### config.mk
export PLATFORM = ihp-sg13g2
export DESIGN_NAME = sent_tx_crc_ctrl
export DESIGN_NICKNAME = d
export VERILOG_FILES = /design/src/rtl/sent_tx_pkg.sv /design/src/rtl/sent_tx_rr_arb2.sv /design/src/rtl/sent_tx_crc_ctrl.sv
export SDC_FILE = /design/constraint.sdc
export NUM_CORES = 1
export LEC_CHECK = 0
export BUFFER_PORTS_ARGS = -buffer_cell sg13g2_buf_2
export CELL_PAD_IN_SITES_DETAIL_PLACEMENT = 0
export CELL_PAD_IN_SITES_GLOBAL_PLACEMENT = 1
export CORE_MARGIN = 25
export CORE_UTILIZATION = 40
export DETAILED_ROUTE_END_ITERATION = 10
export PLACE_DENSITY = 0.82
export REMOVE_ABC_BUFFERS = 1
export SYNTH_ARGS = -nofsm -noshare
export SYNTH_HDL_FRONTEND = slang
export SYNTH_SLANG_ARGS = --single-unit
### constraint.sdc
create_clock -name clk_tx -period 2.1 [get_ports clk_tx]
set_input_delay 0.21 -clock clk_tx [delete_from_list [all_inputs] [get_ports clk_tx]]
set_output_delay 0.21 -clock clk_tx [all_outputs]
set_load 0.05 [all_outputs]
### src/rtl/sent_tx_pkg.sv
// Shared SENT TX CRC definitions: generator mode codes, done codes, length and FSM encodings.
// Also holds the fast-channel masking helpers used when presenting a job to the generator.
package sent_tx_pkg;

    localparam int unsigned DATA_W   = 24;
    localparam int unsigned MODE_W   = 3;
    localparam int unsigned DONE_W   = 2;
    localparam int unsigned FC_CRC_W = 4;
    localparam int unsigned SC_CRC_W = 6;

    localparam logic [MODE_W-1:0] CRC_OFF = 3'b000;
    localparam logic [MODE_W-1:0] CRC_FC6 = 3'b001;
    localparam logic [MODE_W-1:0] CRC_FC4 = 3'b010;
    localparam logic [MODE_W-1:0] CRC_FC3 = 3'b011;
    localparam logic [MODE_W-1:0] CRC_SER = 3'b101;

    localparam logic [DONE_W-1:0] DONE_NONE = 2'b00;
    localparam logic [DONE_W-1:0] DONE_4B   = 2'b01;
    localparam logic [DONE_W-1:0] DONE_6B   = 2'b10;

    typedef enum logic [1:0] {
        FC_LEN3    = 2'd0,
        FC_LEN4    = 2'd1,
        FC_LEN6    = 2'd2,
        FC_LEN_INV = 2'd3
    } fc_len_e;

    typedef enum logic [1:0] {
        ST_IDLE  = 2'd0,
        ST_ISSUE = 2'd1,
        ST_WAIT  = 2'd2,
        ST_RESP  = 2'd3
    } state_e;

    // Identity of the job currently owning the generator
    typedef struct packed {
        logic    is_sc;
        fc_len_e len;
    } job_t;

    function automatic logic [MODE_W-1:0] fc_mode(input fc_len_e len);
        case (len)
            FC_LEN3: return CRC_FC3;
            FC_LEN4: return CRC_FC4;
            FC_LEN6: return CRC_FC6;
            default: return CRC_OFF;
        endcase
    endfunction

    function automatic logic [DATA_W-1:0] fc_mask(input fc_len_e len, input logic [DATA_W-1:0] d);
        case (len)
            FC_LEN3: return {12'h000, d[11:0]};
            FC_LEN4: return {8'h00, d[15:0]};
            FC_LEN6: return d;
            default: return '0;
        endcase
    endfunction

endpackage

### src/rtl/sent_tx_rr_arb2.sv
// Two-input round-robin arbiter between fast (fc) and slow (sc) channel requesters.
// Holds the served-last flag; resets to slow so fast wins the first tie.
module sent_tx_rr_arb2 (
    input  logic clk,
    input  logic rst_n,
    input  logic req_fc_i,
    input  logic req_sc_i,
    input  logic upd_i,
    input  logic upd_sc_i,
    output logic win_vld_c_o,
    output logic win_sc_c_o
);

    logic last_sc_q;
    logic last_sc_d;

    always_comb begin
        last_sc_d = last_sc_q;
        if (upd_i) begin
            last_sc_d = upd_sc_i;
        end
    end

    always_ff @(posedge clk or negedge rst_n) begin
        if (!rst_n) begin
            last_sc_q <= 1'b1;
        end else begin
            last_sc_q <= last_sc_d;
        end
    end

    // Slow wins alone, or on a tie when fast was served last
    assign win_vld_c_o = req_fc_i | req_sc_i;
    assign win_sc_c_o  = req_sc_i & (~req_fc_i | ~last_sc_q);

endmodule

### src/rtl/sent_tx_crc_ctrl.sv
// Shares one SENT TX CRC generator between the fast-channel and slow-channel builders.
// One job at a time: arbitrate, issue mode code and data, wait for done, return the CRC.
module sent_tx_crc_ctrl
    import sent_tx_pkg::*;
#(
    parameter int unsigned TIMEOUT_CYC = 4
) (
    input  logic                clk_tx,
    input  logic                reset_n_tx,
    input  logic                fc_req_i,
    input  logic [1:0]          fc_len_i,
    input  logic [DATA_W-1:0]   fc_data_i,
    output logic                fc_gnt_o,
    output logic [FC_CRC_W-1:0] fc_crc_o,
    output logic                fc_crc_valid_o,
    input  logic                sc_req_i,
    input  logic [DATA_W-1:0]   sc_data_i,
    output logic                sc_gnt_o,
    output logic [SC_CRC_W-1:0] sc_crc_o,
    output logic                sc_crc_valid_o,
    output logic [MODE_W-1:0]   enable_crc_gen_o,
    output logic [DATA_W-1:0]   data_gen_crc_o,
    input  logic [SC_CRC_W-1:0] crc_gen_i,
    input  logic [DONE_W-1:0]   done_i,
    output logic                busy_o,
    output logic                err_o
);

    localparam int unsigned CNT_W   = 3;
    localparam logic [CNT_W-1:0] CNT_MAX = '1;
    localparam logic [CNT_W-1:0] CNT_TO  = CNT_W'(TIMEOUT_CYC - 1);

    state_e               state_q, state_d;
    job_t                 job_q, job_d;
    logic [CNT_W-1:0]     cnt_q, cnt_d;
    logic                 fc_gnt_q, fc_gnt_d;
    logic                 sc_gnt_q, sc_gnt_d;
    logic [FC_CRC_W-1:0]  fc_crc_q, fc_crc_d;
    logic [SC_CRC_W-1:0]  sc_crc_q, sc_crc_d;
    logic                 fc_vld_q, fc_vld_d;
    logic                 sc_vld_q, sc_vld_d;
    logic [MODE_W-1:0]    en_q, en_d;
    logic [DATA_W-1:0]    data_q, data_d;
    logic                 busy_q, busy_d;
    logic                 err_q, err_d;

    logic                 arb_vld_c;
    logic                 arb_sc_c;
    logic                 arb_upd_c;
    logic [DONE_W-1:0]    exp_done_c;
    fc_len_e              fc_len_c;

    sent_tx_rr_arb2 u_arb (
        .clk         (clk_tx),
        .rst_n       (reset_n_tx),
        .req_fc_i    (fc_req_i),
        .req_sc_i    (sc_req_i),
        .upd_i       (arb_upd_c),
        .upd_sc_i    (job_q.is_sc),
        .win_vld_c_o (arb_vld_c),
        .win_sc_c_o  (arb_sc_c)
    );

    assign fc_len_c   = fc_len_e'(fc_len_i);
    assign exp_done_c = job_q.is_sc ? DONE_6B : DONE_4B;

    // Next-state and registered-output decode; outputs are set on the edge entering their state
    always_comb begin
        state_d   = state_q;
        job_d     = job_q;
        cnt_d     = cnt_q;
        fc_gnt_d  = 1'b0;
        sc_gnt_d  = 1'b0;
        fc_crc_d  = fc_crc_q;
        sc_crc_d  = sc_crc_q;
        fc_vld_d  = 1'b0;
        sc_vld_d  = 1'b0;
        en_d      = CRC_OFF;
        data_d    = data_q;
        err_d     = 1'b0;
        arb_upd_c = 1'b0;

        case (state_q)
            ST_IDLE: begin
                if (arb_vld_c) begin
                    state_d     = ST_ISSUE;
                    job_d.is_sc = arb_sc_c;
                    job_d.len   = fc_len_c;
                    fc_gnt_d    = ~arb_sc_c;
                    sc_gnt_d    = arb_sc_c;
                    if (arb_sc_c) begin
                        en_d   = CRC_SER;
                        data_d = sc_data_i;
                    end else if (fc_len_c == FC_LEN_INV) begin
                        err_d  = 1'b1;
                    end else begin
                        en_d   = fc_mode(fc_len_c);
                        data_d = fc_mask(fc_len_c, fc_data_i);
                    end
                end
            end
            ST_ISSUE: begin
                arb_upd_c = 1'b1;
                cnt_d     = '0;
                if (!job_q.is_sc && job_q.len == FC_LEN_INV) begin
                    state_d = ST_IDLE;
                end else begin
                    state_d = ST_WAIT;
                end
            end
            ST_WAIT: begin
                if (done_i != DONE_NONE) begin
                    if (done_i == exp_done_c) begin
                        state_d = ST_RESP;
                        if (job_q.is_sc) begin
                            sc_crc_d = crc_gen_i;
                            sc_vld_d = 1'b1;
                        end else begin
                            fc_crc_d = crc_gen_i[FC_CRC_W-1:0];
                            fc_vld_d = 1'b1;
                        end
                    end else begin
                        state_d = ST_IDLE;
                        err_d   = 1'b1;
                    end
                end else if (cnt_q >= CNT_TO) begin
                    state_d = ST_IDLE;
                    err_d   = 1'b1;
                end else if (cnt_q != CNT_MAX) begin
                    cnt_d = cnt_q + CNT_W'(1);
                end
            end
            ST_RESP: begin
                state_d = ST_IDLE;
            end
            default: begin
                state_d = ST_IDLE;
            end
        endcase

        busy_d = (state_d != ST_IDLE);
    end

    always_ff @(posedge clk_tx or negedge reset_n_tx) begin
        if (!reset_n_tx) begin
            state_q  <= ST_IDLE;
            job_q    <= '0;
            cnt_q    <= '0;
            fc_gnt_q <= 1'b0;
            sc_gnt_q <= 1'b0;
            fc_crc_q <= '0;
            sc_crc_q <= '0;
            fc_vld_q <= 1'b0;
            sc_vld_q <= 1'b0;
            en_q     <= CRC_OFF;
            data_q   <= '0;
            busy_q   <= 1'b0;
            err_q    <= 1'b0;
        end else begin
            state_q  <= state_d;
            job_q    <= job_d;
            cnt_q    <= cnt_d;
            fc_gnt_q <= fc_gnt_d;
            sc_gnt_q <= sc_gnt_d;
            fc_crc_q <= fc_crc_d;
            sc_crc_q <= sc_crc_d;
            fc_vld_q <= fc_vld_d;
            sc_vld_q <= sc_vld_d;
            en_q     <= en_d;
            data_q   <= data_d;
            busy_q   <= busy_d;
            err_q    <= err_d;
        end
    end

    assign fc_gnt_o         = fc_gnt_q;
    assign sc_gnt_o         = sc_gnt_q;
    assign fc_crc_o         = fc_crc_q;
    assign sc_crc_o         = sc_crc_q;
    assign fc_crc_valid_o   = fc_vld_q;
    assign sc_crc_valid_o   = sc_vld_q;
    assign enable_crc_gen_o = en_q;
    assign data_gen_crc_o   = data_q;
    assign busy_o           = busy_q;
    assign err_o            = err_q;

endmodule

==> run summary <==
Fin. max-slew vios = 0
Synth area leaders = dfrbpq_1 59%, mux2_1 19%, o21ai_1 5.1%
Yosys top cell by area = dfrbpq_1
Die width = 153 µm
CP cell instances = nand2b_2 > a22oi_1 > nor2_1 > buf_1 > mux2_1
WP data required = 2.21 ns
DRT Metal2 WL = 4900 µm
Core ar. = 10,000 µm²
Hold Path End = enable_crc_gen_o[1]
Initial antenna violation count = 0
Antenna cells = 0
Area fraction of the dominant cell type after synthesis = 0.590
Origin of the worst min-delay path = fc_len_i[1]
Post-Route WL = 9590 µm
Max stage delay cell, worst path = nor2_1
Max VDD drop = 10,800 µV
Final core area utilization = 0.535
Inst Count DP = 313
Post-synthesis cell count = 201
Final Cycle Share = 0.700
Well Taps = 0
R2R setup slack = 0.63 ns
Clock Root Buffer = buf_4
Endpoints failing setup = 0
Starting Density = 0.421
DP Area = 5220 µm²
Top delay family on crit path = simple AND/OR/NAND/NOR gates
Gr ovfl total = 0
Final Hold Fails = 0
DRT iter0 DRCs = 70
Post-CTS setup repair buffer count = 0
#FFs+latches synth = 51
Max-Cap Viols = 0
Slowest cell delay on critical path = 0.33 ns
CTS max path bufs = 2
Relative slew slack = 0.849
IO Pins = 105
Clock net sink count = 51
Mean Syn Cell Area = 21.1 µm²
Pwr Density = 734 nW/µm²
Hold buffer count at CTS = 0
Die area = 23,400 µm²
Number of cells in the finished layout apart from fillers = 327
Vias post-DR = 1,843
DP Wirelength = 8150 µm
DIE HEIGHT = 153 µm
Setup Skew = 0.00549 ns
Synthesized area = 4230 µm²
Most frequent cells in the layout = 104 x buf_2, 51 x dfrbpq_1, 44 x mux2_1
Synth Flop Type = dfrbpq_1
Worst Hold Path Cells = 2
Share of cells above drive strength 1 = 0.355
CP bufs+invs = 1
Num CTS Buffers = 9
Critical path type = reg2reg
Worst setup EP type = flop
Antenna Nets Post-Route = 0
RSZ-0062 raised after global routing = false
Layout fillers = 567
Lkg Pwr = 0.323 µW
Total GRT Usage = 0.0552
Post-cts gate resize count = 0
Reg2reg start = u_arb.last_sc_q
WHS = 0.140 ns
Worst-Skew Late Latency = 0.23 ns
Worst-Margin Slew = 0.377 ns
Max-fanout violation count = 0
Drt drc = 0
Yosys warnings = 1
Reg2Reg Depth = 5
Worst Setup Start Kind = flop
Via/cell ratio = 5.64
First-pass GRT wire length = 14,200 µm
Detail Route Metal3 WL = 4590 µm
Final min period = 1.47 ns
F_max = 680 MHz
Worst hold path class = in2reg
Syn-to-layout area delta = 26.9%
Row cnt = 26
Outcome = finished, final reports clean
Final Cell Area = 5370 µm²
Setup TNS = 0 ns
R2r endpoint = data_gen_crc_o[9]
Largest net degree at the start of global routing = 9
Total number of H-tree levels = 3
Post-synthesis sequential area ratio = 0.590
GPL Wtd Cong = 0.591
Number of global-route vias before repair = 2,040
Layout Nets = 386
PortBufs = 104
CTS tree = built
Leading cell type in the layout, fill and taps excluded = buf_2
Clk slew on worst S/H paths = 0.05 ns
WP data arrival = 1.58 ns
Metal4 routed WL = 87 µm
Critical path fanouts, max = 8
Yosys cell types = 23
Drt pass-1 iters = 4
Drt wl/cell = 29.3 µm
## per-stage QoR
step / power [µW] / worst slack [ns]
after floorplan: 3130 / 0.554
after global placement: 3610 / 0.635
after detailed placement: 3630 / 0.561
after CTS: 3990 / 0.590
after global routing: 4140 / 0.497
final: 3940 / 0.630
## sequential cells by signal, summed over array words and instances, names as in the netlist
signal	flops
data_gen_crc_o	24
u_arb.last_sc_q	1
cnt_q	3
busy_o	1
sc_crc_o	6
sc_crc_valid_o	1
err_o	1
fc_crc_valid_o	1
enable_crc_gen_o	3
state_q	2
fc_gnt_o	1
job_q	3
fc_crc_o	4
## how the worst max path moves through the flow
stage / startpoint / to / cells past startpoint / slack, ns
after floorplan: u_arb.last_sc_q / data_gen_crc_o[0] / 4 / 0.55
after global placement: fc_req_i / data_gen_crc_o[5] / 6 / 0.63
after detailed placement: fc_req_i / data_gen_crc_o[9] / 6 / 0.56
after CTS: u_arb.last_sc_q / data_gen_crc_o[9] / 5 / 0.59
after global routing: u_arb.last_sc_q / data_gen_crc_o[9] / 5 / 0.50
final: u_arb.last_sc_q / data_gen_crc_o[9] / 5 / 0.63
## kinds of logic after synthesis
family          share of synthesized area
xor+xnor                          0.00343
simple gates                        0.103
buf+inv                            0.0270
mux                                 0.189
compound gates                     0.0878
flops                               0.590
## cell usage after synthesis (all sizes together), types with 2 or more instances
| cell | count |
|---|---|
| inv | 8 |
| and2 | 2 |
| nor2b | 5 |
| dfrbpq | 51 |
| nor3 | 3 |
| nand2b | 6 |
| a21oi | 8 |
| mux2 | 44 |
| a22oi | 5 |
| nand2 | 17 |
| o21ai | 24 |
| nor2 | 5 |
| buf | 7 |
| nand3 | 11 |
## worst register-to-register path: cells and delay by family (launching register included)
family                 cells  stage delay (ns)
and+or+nand+nor            2             0.46
buffers and inverters      1             0.28
muxes                      1             0.22
DFF                        1             0.21
AOI/OAI and AO/OA          1             0.18
## power by group
group | total [µW] | internal [µW] | switching, µW
combinational | 1520 | 554 | 967
sequential | 2060 | 1910 | 149
clock | 365 | 165 | 200
## metal layers
layer,part of all wire,vias to the layer above,GRT usage
Metal4,0.0091,0,0
Metal2,0.51,830,0.133
Metal5,0,-,0
Metal1,-,996,-
Metal3,0.48,17,0.0923
## final cells by class
class                   instances  area (µm²)  area share
multi-input cells             135        1620       0.302
clock inverters                 5        27.2     0.00506
inverters                       8        43.5     0.00810
repair buffers                119        1050       0.196
clock buffers                   9         131      0.0243
flip-flops and latches         51        2500       0.465
No activity file was read; power rests on OpenSTA's default activity.
